[config.mk]
export PLATFORM = asap7
export DESIGN_NAME = spn_round_engine
export DESIGN_NICKNAME = d
export VERILOG_FILES = /design/src/rtl/spn_round_engine.sv
export SDC_FILE = /design/constraint.sdc
export NUM_CORES = 1
export LEC_CHECK = 0
export BUFFER_PORTS_ARGS = -buffer_cell BUFx2_ASAP7_75t_R
export CORE_ASPECT_RATIO = 1.5
export CORE_UTILIZATION = 30
export CORNER = BC
export CTS_CLUSTER_SIZE = 28
export DETAILED_ROUTE_END_ITERATION = 10
export PLACE_DENSITY = 0.47
export SLEW_MARGIN = 20
export SYNTH_ARGS = -nofsm -noshare
export SYNTH_HDL_FRONTEND = slang
export SYNTH_SLANG_ARGS = --single-unit
[constraint.sdc]
# times in ps, capacitances in fF
create_clock -name clk -period 501 [get_ports clk]
set_clock_uncertainty 15 [all_clocks]
set_input_delay 25.05 -clock clk [delete_from_list [all_inputs] [get_ports clk]]
set_output_delay 25.05 -clock clk [all_outputs]
set_load 5 [all_outputs]
[src/rtl/spn_round_engine.sv]
// Iterative 16-bit SPN cipher that walks each block nibble-by-nibble through an external S-box.
// Latency 6*ROUNDS+1 edges from accept to out_valid. One block in flight; in_ready stays low until out_ready takes the result.

module spn_round_engine #(
    parameter int unsigned ROUNDS = 4
) (
    input  logic        clk,
    input  logic        rst_n,
    input  logic        in_valid,
    output logic        in_ready,
    input  logic [15:0] data_in,
    input  logic [15:0] key_in,
    output logic        out_valid,
    input  logic        out_ready,
    output logic [15:0] data_out,
    output logic [3:0]  sbox_in,
    input  logic [3:0]  sbox_out,
    output logic        busy
);

    typedef enum logic [2:0] {
        S_IDLE  = 3'd0,
        S_XOR   = 3'd1,
        S_SUB   = 3'd2,
        S_PERM  = 3'd3,
        S_FINAL = 3'd4,
        S_DONE  = 3'd5
    } state_e;

    localparam logic [3:0] LAST_RND = 4'(ROUNDS);

    state_e      fsm_q, fsm_d;
    logic [15:0] blk_q, blk_d;
    logic [15:0] key_q, key_d;
    logic [15:0] dout_q, dout_d;
    logic [3:0]  rnd_q, rnd_d;
    logic [1:0]  nib_q, nib_d;
    logic [3:0]  cur_nib;

    // Rotating a doubled copy makes the wrap-around fall out of a plain shift.
    function automatic logic [15:0] rotl16(input logic [15:0] v, input logic [3:0] amt);
        logic [31:0] dbl;
        dbl = {v, v} << amt;
        return dbl[31:16];
    endfunction

    function automatic logic [15:0] permute(input logic [15:0] v);
        logic [15:0] p;
        p[15] = v[15];
        for (int i = 0; i < 15; i++) begin
            p[(4 * i) % 15] = v[i];
        end
        return p;
    endfunction

    assign cur_nib  = blk_q[{nib_q, 2'b00} +: 4];
    assign data_out = dout_q;

    always_ff @(posedge clk or negedge rst_n) begin
        if (!rst_n) begin
            fsm_q  <= S_IDLE;
            blk_q  <= '0;
            key_q  <= '0;
            dout_q <= '0;
            rnd_q  <= '0;
            nib_q  <= '0;
        end else begin
            fsm_q  <= fsm_d;
            blk_q  <= blk_d;
            key_q  <= key_d;
            dout_q <= dout_d;
            rnd_q  <= rnd_d;
            nib_q  <= nib_d;
        end
    end

    always_comb begin
        fsm_d     = fsm_q;
        blk_d     = blk_q;
        key_d     = key_q;
        dout_d    = dout_q;
        rnd_d     = rnd_q;
        nib_d     = nib_q;
        in_ready  = 1'b0;
        out_valid = 1'b0;
        busy      = 1'b1;
        sbox_in   = 4'h0;

        unique case (fsm_q)
            S_IDLE: begin
                in_ready = 1'b1;
                busy     = 1'b0;
                if (in_valid) begin
                    blk_d = data_in;
                    key_d = key_in;
                    rnd_d = 4'd0;
                    nib_d = 2'd0;
                    fsm_d = S_XOR;
                end
            end
            S_XOR: begin
                blk_d = blk_q ^ rotl16(key_q, rnd_q);
                nib_d = 2'd0;
                fsm_d = S_SUB;
            end
            S_SUB: begin
                // The S-box answers combinationally, so the nibble is replaced at this edge.
                sbox_in                      = cur_nib;
                blk_d[{nib_q, 2'b00} +: 4]   = sbox_out;
                nib_d                        = nib_q + 2'd1;
                if (nib_q == 2'd3) begin
                    fsm_d = S_PERM;
                end
            end
            S_PERM: begin
                blk_d = permute(blk_q);
                rnd_d = rnd_q + 4'd1;
                fsm_d = (rnd_d == LAST_RND) ? S_FINAL : S_XOR;
            end
            S_FINAL: begin
                dout_d = blk_q ^ rotl16(key_q, LAST_RND);
                fsm_d  = S_DONE;
            end
            S_DONE: begin
                out_valid = 1'b1;
                if (out_ready) begin
                    fsm_d = S_IDLE;
                end
            end
            default: begin
                fsm_d = S_IDLE;
            end
        endcase
    end

endmodule
-- Word-level counts from Yosys, hierarchy flattened
Index checks and enable logic that the tools add are counted.
- output and inout port bits: 23
- flip-flop bits (word level): 57
- word-level logic and storage cells: 53
- multiplexer cells: 16
- shift operators: 4
- reductions and logical operators: 10
- bitwise operators: 3
- add/subtract/negate cells: 3
- eq/ne operators: 10
- operators with widths (operator ; count):
    $pmux 16 s4 ; 1
    $shl 32x4->32 ; 1
    $xor 16x16->16 ; 2
    $pmux 3 s6 ; 1
    $bwmux 16 ; 1
    $mux 16 ; 1
    $shift 4x6->16 const A ; 1
    $shiftx 16x5->4 ; 1
    $shiftx 4x6->16 ; 1
    $mux 3 ; 4
    $mux 4 ; 2
    $pmux 4 s2 ; 1
    $reduce_and 2->1 ; 4
    $eq 3x2->1 const B ; 2
    $eq 3x3->1 const B ; 2
    $ne 2x2->1 const B ; 3
    $neg 4->6 ; 1
    $pmux 2 s3 ; 1
    $reduce_and 3->1 ; 2
    $add 4x1->4 const B ; 1
    $eq 4x3->1 const B ; 1
    $reduce_bool 4->1 ; 1
    $eq 3x1->1 const B ; 1
    $logic_not 3->1 ; 1
    7 further kinds ; 9

-- Longest topological paths before layout
Gate-level depths: netlist (run 1).
- depth after elaboration: 4
- depth in mapped cells: 9
- gate-level depth less buffers: 6

-- Least setup slack after synthesis (run 1)
Ideal clock, no wire load.
- kind: register -> register
- start point: reg rnd_q[1]
- end point: reg blk_q[7]
- stages on the path, launching flop included: 9
- arrival: 189.9 ps
- path slack: 281.3 ps
- cell sequence: DFFASRHQNx1 -> BUFx12f -> BUFx12f -> NAND2x1 -> OA211x2 -> OA21x2 -> AO21x1 -> XNOR2x2 -> AO211x2
- word-level cells in the longest chain between the ends: 3
- RTL lines (element ; RTL line ; source):
    start, declared ; 36 ; logic [3:0] rnd_q, rnd_d;
    start signal, assigned ; 72 ; rnd_q <= rnd_d;
    $shl 32x4->32 ; 43 ; dbl = {v, v} << amt;
    $xor 16x16->16 ; 102 ; blk_d = blk_q ^ rotl16(key_q, rnd_q);
    $pmux 16 s4 ; 89 ; unique case (fsm_q)
    end signal, assigned ; 69 ; blk_q <= blk_d;
    end, declared ; 33 ; logic [15:0] blk_q, blk_d;
No other way between the ends.
A chain may end at the register's enable or synchronous reset.

-- Worst setup path in the final report (run 1)
- start point: reg rnd_q[2]
- end point: reg blk_q[9]
Same word-level chain as after synthesis.

==> flow_metrics.py, run 1 <==
metrics = {
    "run_status": {
        "status": "complete, no violations",
    },
    "cts": {
        "tritoncts": "built",
        "ctsResizeCount": 0,
        "cts_setup_buffers": 0,
        "clock_tree.root_cell": "BUFx4",
        "clk_path_buf_depth": 2,
        "cts.sinks": 57,
        "cts-htree-levels": 3,
        "clk_latency_ps": 48,
        "path_clk_slew_ps": 15,
        "cts_buffers": 9,
    },
    "synth": {
        "yosysTopAreaCellShare_pct": 29.9,
        "synthCells": 545,
        "syn_area_sq_um": 72.2,
        "synthDistinctLibCells": 40,
        "synth-seq-cells": 57,
        "ys_seq_area_share_pct": 29.9,
        "synthTopCellsByArea": "DFFASRHQNx1 (30%), NAND2x1 (6.9%), OA21x2 (5.9%), AND3x1 (5.7%), OA211x2 (5.5%)",
        "ys.flop_type": "DFFASRHQNx1",
        "yosys_warnings": 1,
        "yosysTopAreaCell": "DFFASRHQNx1",
        "synth.avg_cell_area_sq_um": 0.132,
        "async_reset_ff_share_pct": 100,
    },
    "setup_path": {
        "cp.required_ps": 529,
        "cp_max_fo": 25,
        "worst-r2r-setup-slack_ps": 175,
        "cpMaxStageDelayCell": "DFFASRHQNx1",
        "r2r_end": "blk_q[9]",
        "worst-setup-path-type": "reg2reg",
        "critical_path_arrival_ps": 354,
        "worstReg2RegStart": "rnd_q[2]",
        "start_kind": "flop",
        "critical_path.cell_chain": "INVx1 -> NAND2x1 -> AOI211x1 -> AO221x1 -> OR3x1",
        "cpPeakStageDelay_ps": 103,
        "critPathCaptureType": "flop",
        "rr_worst_depth": 5,
    },
    "timing": {
        "finalSetupTns_ps": 0,
        "hold_viol": 0,
        "maxSlewHeadroom_pct": 33.9,
        "finalCritPeriodShare_pct": 65.0,
        "fin_crit_ps": 326,
        "setup_viol": 0,
        "worstMarginPinSlew_ps": 211,
        "rsz0062_at_grt": "false",
        "drv_slew": 0,
        "achievable-frequency_mhz": 3070,
    },
    "drt": {
        "ant_nets": 0,
        "drt-vias-per-instance": 7.15,
        "wirelength_microns": 2070,
        "drt_iter0_drc": 112,
        "drc": 0,
        "first_pass_iters": 4,
        "vias": 5865,
        "routedWlPerCell_microns": 2.52,
    },
    "floorplan": {
        "die_x_microns": 14.7,
        "num_rows": 70,
        "start_util_pct": 30.2,
        "die_y_microns": 21.0,
        "io_pins": 63,
        "core_area_sq_um": 239,
        "dieArea_sq_um": 308,
    },
    "grt": {
        "grt-ovfl-total": 0,
        "grt_pass1_wl_microns": 3050,
        "busiest_layer": "M3",
        "grt_pass1_vias": 5379,
        "grt_usage_pct": 8.23,
        "grt_max_degree": 58,
        "use_m3_pct": 19.1,
        "globalRoutem4Util_pct": 1.55,
        "use_m2_pct": 15.9,
    },
    "worst_hold_path": {
        "hp-start": "in_valid",
        "hold_depth": 3,
        "holdCritPathClass": "in2reg",
        "holdPathEnd": "key_q[13]",
    },
    "layout": {
        "layout.nets": 715,
        "final_common_cell": "BUFx2",
        "fin_cells": 820,
        "most-common-layout-cells": "BUFx2 (101), INVx1 (57), NAND2x1 (57), DFFASRHQNx1 (57), TIEHIx1 (57)",
        "nFillCells": 1224,
        "antenna_cells": 0,
        "multi_input_area_sq_um": 43.9,
        "drive_gt1_share_pct": 40.0,
        "area_growth_pct": 16.7,
        "register_area_sq_um": 21.6,
    },
    "placement": {
        "hpwl_microns": 1620,
        "gp_congestion": 0.601,
        "dp.cells": 766,
        "portBuffers": 62,
    },
    "power_and_ir_drop": {
        "power.density_nw_per_um2": 23100,
        "ir_drop_mv": 2.81,
        "cellLeakagePower_nw": 42.1,
    },
    "job": {
        "cap_violations": 0,
    },
}
worst max-delay path, delay by kind of cell (launching register included):
family	cells	cell delay (ps)
simple gates	2	74
compound gates	2	38
buf+inv	1	86
flops	1	103
timing repair:
item	CTS	global route
hold endpoints to repair	20	10
endpoints found under the setup margin	0	0
hold buffers	37	1
area by class of cell:
class | count | share of cell area, %
clock buffer | 13 | 1.94
clock inverter | 3 | 0.294
inverter | 60 | 3.22
multi-input combinational | 388 | 52.2
sequential | 57 | 25.7
tap | 140 | 4.85
tie | 57 | 2.96
timing repair buffer | 102 | 8.87
cells in the mapped netlist (15+ instances only):
| library cell | n |
|---|---|
| DFFASRHQNx1 | 57 |
| AOI22x1 | 15 |
| AND3x1 | 47 |
| OA211x2 | 34 |
| INVx1 | 57 |
| OA21x2 | 42 |
| AO222x2 | 22 |
| AO21x1 | 40 |
| XOR2x2 | 17 |
| BUFx2 | 25 |
| NAND2x1 | 57 |
| AOI21x1 | 16 |
worst max-delay path by stage:
| stage | start | to | slack (ps) | cells after the start |
|---|---|---|---|---|
| 2_1_floorplan | rnd_q[1] | blk_q[7] | 281 | 8 |
| 3_3_place_gp | rnd_q[2] | blk_q[4] | 185 | 5 |
| 3_5_place_dp | rnd_q[2] | blk_q[9] | 181 | 5 |
| 4_1_cts | rnd_q[2] | blk_q[4] | 180 | 5 |
| 5_1_grt | rnd_q[2] | blk_q[9] | 168 | 5 |
| 6_report | rnd_q[2] | blk_q[9] | 175 | 5 |
cells by family after synthesis:
| kind of cell | Yosys count | synth area share, % |
|---|---|---|
| XOR/XNOR | 21 | 4.67 |
| buffers and inverters | 99 | 9.11 |
| other | 1 | 0.0606 |
| flip-flops | 57 | 29.9 |
| AO/OA/AOI/OAI | 205 | 35.2 |
| AND/OR/NAND/NOR | 162 | 21.1 |
report_power, final:
part	internal, mW	leakage (nW)	total [mW]	switching (mW)
Clock	0.0844	1.52	0.155	0.0710
Combinational	0.647	34.2	1.32	0.674
Sequential	0.289	6.45	0.464	0.175
Total	1.02	42.1	1.94	0.920
routing by layer:
metal	wire [microns]	vias to the layer above
M7	0	-
M6	0	0
M5	81	0
M4	127	66
M3	1150	300
M2	705	3320
M1	-	2179
state kept, by name, summed over array words and instances (netlist names):
name	flops
blk_q	16
data_out	16
key_q	16
rnd_q	4
fsm_q	3
nib_q	2
per-stage QoR:
stage	power (mW)	cell area (sq um)	setup slack, ps	util, %	hold WS (ps)
after floorplan	1.62	74.6	281	-	-6.85
after global placement	1.77	79.5	185	33.3	29.5
after detailed placement	1.78	79.5	181	33.3	29.1
after CTS	1.94	84.1	180	35.2	1.63
after global routing	2.01	84.2	168	35.2	2.35
final	1.94	84.2	175	35.2	3.94
(Power assumes the default switching activity.)
==> run 2, diff against run 1 <==
- PLACE_DENSITY: 0.47 -> 0.49
- clock period: 501 -> 285 ps (I/O delays scaled with it)
==> run 2 against run 1 <==
Effect of this change: power increased by 78%; highest routed layer unchanged; cell count increased by 5.4%; clock power increased by 63%; die area unchanged; largest power group unchanged; sequential power increased by 58%; via count increased by 5.3%; hold slack got worse by 1.9 ps; register-to-register slack got worse by 160 ps; sequential cell count unchanged.
==> flow_metrics.py, run 2 (same netlist as run 1, synthesis figures left out) <==
metrics = {
    "timing": {
        "finalCritPeriodShare_pct": 94.6,
        "maxSlewHeadroom_pct": 57.5,
        "setup_viol": 0,
        "rsz0062_at_grt": "false",
        "drv_slew": 0,
        "fin_crit_ps": 270,
        "hold_viol": 0,
        "achievable-frequency_mhz": 3710,
        "fin_hold_ws_ps": 2.02,
        "worstMarginPinSlew_ps": 136,
        "finalSetupTns_ps": 0,
        "fin_ws_ps": 15.3,
    },
    "setup_path": {
        "critical_path_arrival_ps": 289,
        "worst-setup-path-type": "reg2reg",
        "cpPeakStageDelay_ps": 70,
        "cpMaxStageDelayCell": "DFFASRHQNx1",
        "cp_max_fo": 18,
        "cp.required_ps": 304,
        "path_common_cell": "AND3x1",
        "rr_worst_depth": 6,
        "start_kind": "flop",
        "critical_path.cell_chain": "AND3x1 -> AND3x1 -> AO222x2 -> BUFx2 -> AO221x1 -> AO211x2",
        "critPathCaptureType": "flop",
    },
    "power_and_ir_drop": {
        "cellLeakagePower_nw": 45.2,
        "finalPower_mw": 3.45,
        "power.density_nw_per_um2": 39300,
        "ir_drop_mv": 5.18,
    },
    "grt": {
        "grt_max_degree": 30,
        "grt-ovfl-total": 0,
        "grt_usage_pct": 8.35,
        "grt_pass1_wl_microns": 3100,
        "grt_pass1_vias": 5651,
    },
    "cts": {
        "tritoncts": "built",
        "path_clk_slew_ps": 16,
        "clk_path_buf_depth": 2,
        "cts.sinks": 57,
        "cts_buffers": 9,
        "clk_latency_ps": 49,
        "cts-htree-levels": 3,
        "clock_tree.root_cell": "BUFx4",
    },
    "layout": {
        "area_growth_pct": 21.4,
        "antenna_cells": 0,
        "fin_cells": 864,
        "nFillCells": 1252,
        "final_common_cell": "BUFx2",
        "drive_gt1_share_pct": 43.6,
        "most-common-layout-cells": "BUFx2 (128), INVx1 (57), NAND2x1 (57), DFFASRHQNx1 (57), TIEHIx1 (57)",
        "utilization_pct": 36.7,
        "layout.nets": 759,
        "final_area_sq_um": 87.6,
    },
    "floorplan": {
        "die_x_microns": 14.7,
        "die_y_microns": 21.0,
        "num_rows": 70,
        "start_util_pct": 30.2,
        "dieArea_sq_um": 308,
        "core_area_sq_um": 239,
        "io_pins": 63,
    },
    "worst_hold_path": {
        "hold_depth": 5,
        "holdCritPathClass": "in2reg",
    },
    "drt": {
        "drt-vias-per-instance": 7.15,
        "wirelength_microns": 2100,
        "drt_iter0_drc": 105,
        "routedWlPerCell_microns": 2.43,
        "drc": 0,
        "vias": 6176,
        "first_pass_iters": 4,
        "ant_nets": 0,
    },
    "job": {
        "cap_violations": 0,
    },
    "placement": {
        "portBuffers": 62,
        "dpl-instance-area_sq_um": 81.2,
        "place_ws_ps": 29.6,
        "hpwl_microns": 1670,
        "gp_congestion": 0.622,
        "dp.cells": 783,
    },
    "run_status": {
        "status": "complete, no violations",
    },
}
==> run 2: worst paths after layout <==
kind | start | end | slack, ps
worst max-delay path | fsm_q[0] | blk_q[4] | 15
worst min-delay path | data_in[0] | blk_q[0] | 2
worst max register to register | fsm_q[0] | blk_q[4] | 15
worst min register to register | data_out[11] | data_out[11] | 34
max in group asynchronous | rst_n | key_q[9] | 190
min in group asynchronous | rst_n | blk_q[3] | 5
==> run 2: per-layer routing <==
layer	track usage [%]	vias up	routed length [microns]
M1	-	2267	-
M2	16.0	3455	699
M3	19.0	360	1160
M4	1.38	94	122
M5	3.90	0	119
M6	0	0	0
M7	0	-	0
==> run 2: area by class of cell <==
cell class | count | area [sq um] | share of cell area (%)
inverters | 60 | 2.71 | 3.09
flip-flops and latches | 57 | 21.6 | 24.7
multi-input cells | 388 | 43.9 | 50.1
well taps | 140 | 4.08 | 4.66
clock inverters | 4 | 0.306 | 0.349
repair buffers | 146 | 11.1 | 12.7
clock buffers | 12 | 1.40 | 1.60
tie cells | 57 | 2.49 | 2.85
==> run 2: what timing repair did <==
action                                 4_1_cts  5_1_grt
gates resized for setup                      0        0
setup buffers                                0        0
hold buffers                                65        0
endpoints found under the hold margin       72        0
==> run 2: power by group <==
group | total [mW] | internal, mW | switching, mW
sequential | 0.734 | 0.508 | 0.226
clock | 0.252 | 0.126 | 0.126
combinational | 2.46 | 1.18 | 1.28
==> run 2: worst max-delay path: cells and delay by family (launching register included) <==
family	cells	cell delay, ps
compound gates	3	58
buf+inv	1	13
flops	1	70
simple gates	2	96
==> run 3, diff against run 2 <==
- GPL_TIMING_DRIVEN: not set -> 0
==> run 3 against run 2 <==
Effect of this change: global-route usage grew 0.48 points; count of clock-buffer cells in the layout increased by 1; fmax down 0.56%; die area did not move; critical path depth grew 1; non-clock buffer count rose by 28; sequential cell count is the same; hold slack got worse by 1.5 ps.
==> flow_metrics.py, run 3 (same netlist as run 1, synthesis figures left out) <==
metrics = {
    "grt": {
        "use_m3_pct": 20.8,
        "grt_pass1_vias": 5851,
        "grt_usage_pct": 8.83,
        "globalRoutem4Util_pct": 1.63,
        "use_m2_pct": 17.2,
        "grt-ovfl-total": 0,
        "grt_pass1_wl_microns": 3290,
        "busiest_layer": "M3",
        "grt_max_degree": 58,
    },
    "cts": {
        "clk_latency_ps": 48,
        "cts_buffers": 9,
        "clk_path_buf_depth": 2,
        "ctsResizeCount": 0,
        "tritoncts": "built",
        "path_clk_slew_ps": 17,
        "clock_tree.root_cell": "BUFx4",
        "cts.sinks": 57,
        "cts-htree-levels": 3,
    },
    "timing": {
        "worstMarginPinSlew_ps": 98.3,
        "rsz0062_at_grt": "false",
        "hold_viol": 0,
        "achievable-frequency_mhz": 3690,
        "fin_crit_ps": 271,
        "setup_viol": 0,
        "finalSetupTns_ps": 0,
        "maxSlewHeadroom_pct": 69.3,
        "drv_slew": 0,
        "finalCritPeriodShare_pct": 95.2,
    },
    "power_and_ir_drop": {
        "finalPower_mw": 3.60,
        "power.density_nw_per_um2": 39700,
        "cellLeakagePower_nw": 47.9,
        "ir_drop_mv": 5.87,
    },
    "setup_path": {
        "critical_path_arrival_ps": 242,
        "worstReg2RegStart": "rnd_q[1]",
        "critPathCaptureType": "output pin",
        "cpMaxStageDelayCell": "DFFASRHQNx1",
        "cpPeakStageDelay_ps": 40,
        "worst-r2r-setup-slack_ps": 42,
        "worst-setup-path-type": "reg2out",
        "path_common_cell": "BUFx2",
        "cp_max_fo": 10,
        "critical_path.cell_chain": "BUFx2 -> BUFx2 -> BUFx2 -> NAND2x1 -> OA211x2 -> OA21x2 -> BUFx2",
        "start_kind": "flop",
        "cp.required_ps": 256,
        "r2r_end": "blk_q[13]",
        "rr_worst_depth": 8,
    },
    "placement": {
        "hpwl_microns": 1760,
        "dpl-instance-area_sq_um": 83.1,
        "gp_congestion": 0.586,
        "portBuffers": 61,
    },
    "layout": {
        "most-common-layout-cells": "BUFx2 (160), INVx1 (57), NAND2x1 (57), DFFASRHQNx1 (57), TIEHIx1 (57)",
        "drive_gt1_share_pct": 45.7,
        "layout.nets": 787,
        "final_common_cell": "BUFx2",
        "antenna_cells": 0,
        "final_area_sq_um": 90.7,
        "area_growth_pct": 25.6,
    },
    "drt": {
        "drt-vias-per-instance": 7.00,
        "vias": 6242,
        "ant_nets": 0,
        "drc": 0,
        "wirelength_microns": 2220,
        "routedWlPerCell_microns": 2.49,
        "drt_iter0_drc": 163,
        "first_pass_iters": 4,
    },
    "floorplan": {
        "die_x_microns": 14.7,
        "num_rows": 70,
        "die_y_microns": 21.0,
        "dieArea_sq_um": 308,
        "start_util_pct": 30.2,
        "core_area_sq_um": 239,
        "io_pins": 63,
    },
    "job": {
        "cap_violations": 0,
    },
    "run_status": {
        "status": "complete, no violations",
    },
    "worst_hold_path": {
        "holdCritPathClass": "in2async",
    },
}
[run 3: how the worst max path moves through the flow]
stage | to | slack [ps] | from | depth (start not counted)
floorplan | blk_q[7] | 65 | rnd_q[1] | 8
global placement | blk_q[13] | 47 | rnd_q[1] | 8
detailed placement | blk_q[13] | 47 | rnd_q[1] | 8
CTS | sbox_in[1] | 13 | nib_q[1] | 7
global route | sbox_in[2] | 4 | nib_q[1] | 7
finish | sbox_in[2] | 14 | nib_q[1] | 7
[run 3: layout make-up]
type                            count  area (sq um)
Tap cell                          140          4.08
Fill cell                        1252           148
Multi-Input combinational cell    388          43.9
Clock inverter                      3         0.248
Inverter                           60          2.71
Buffer                             39          3.86
Clock buffer                       13          1.63
Sequential cell                    57          21.6
Timing Repair Buffer              135          10.1
Tie cell                           57          2.49
[run 3: through the flow]
stage | utilization, % | worst slack [ps] | cells | hold slack [ps]
after floorplan | - | 65.3 | 601 | -17.7
after global placement | 34.8 | 47.5 | 802 | 18.8
after detailed placement | 34.8 | 46.9 | 802 | 20.5
after CTS | 37.8 | 13.3 | 889 | 0.831
after global routing | 38.0 | 4.24 | 892 | 0.510
final | 38.0 | 13.8 | 892 | 0.501
[run 3: metal layers]
layer,vias up,part of all wire (%),wire length [microns]
M4,68,5.2,115
M1,2323,-,-
M7,-,0,0
M5,0,3.7,83
M2,3545,34,752
M3,306,57,1270
M6,0,0,0
[run 3: power breakdown]
group	leakage, nW	total, mW	internal (mW)	switching (mW)
Sequential	6.46	0.699	0.508	0.191
Combinational	40.0	2.62	1.26	1.36
Clock	1.52	0.275	0.148	0.127
[run 3: what timing repair did]
| item | CTS | global route |
|---|---|---|
| setup buffers | 0 | 0 |
| hold buffers | 71 | 2 |
| hold endpoints to repair | 57 | 25 |
[run 3: worst max-delay path: cells and delay by family (launching register included)]
kind            cells  cell delay [ps]
simple gates        1                7
buf+inv             4              100
flops               1               40
compound gates      2               42
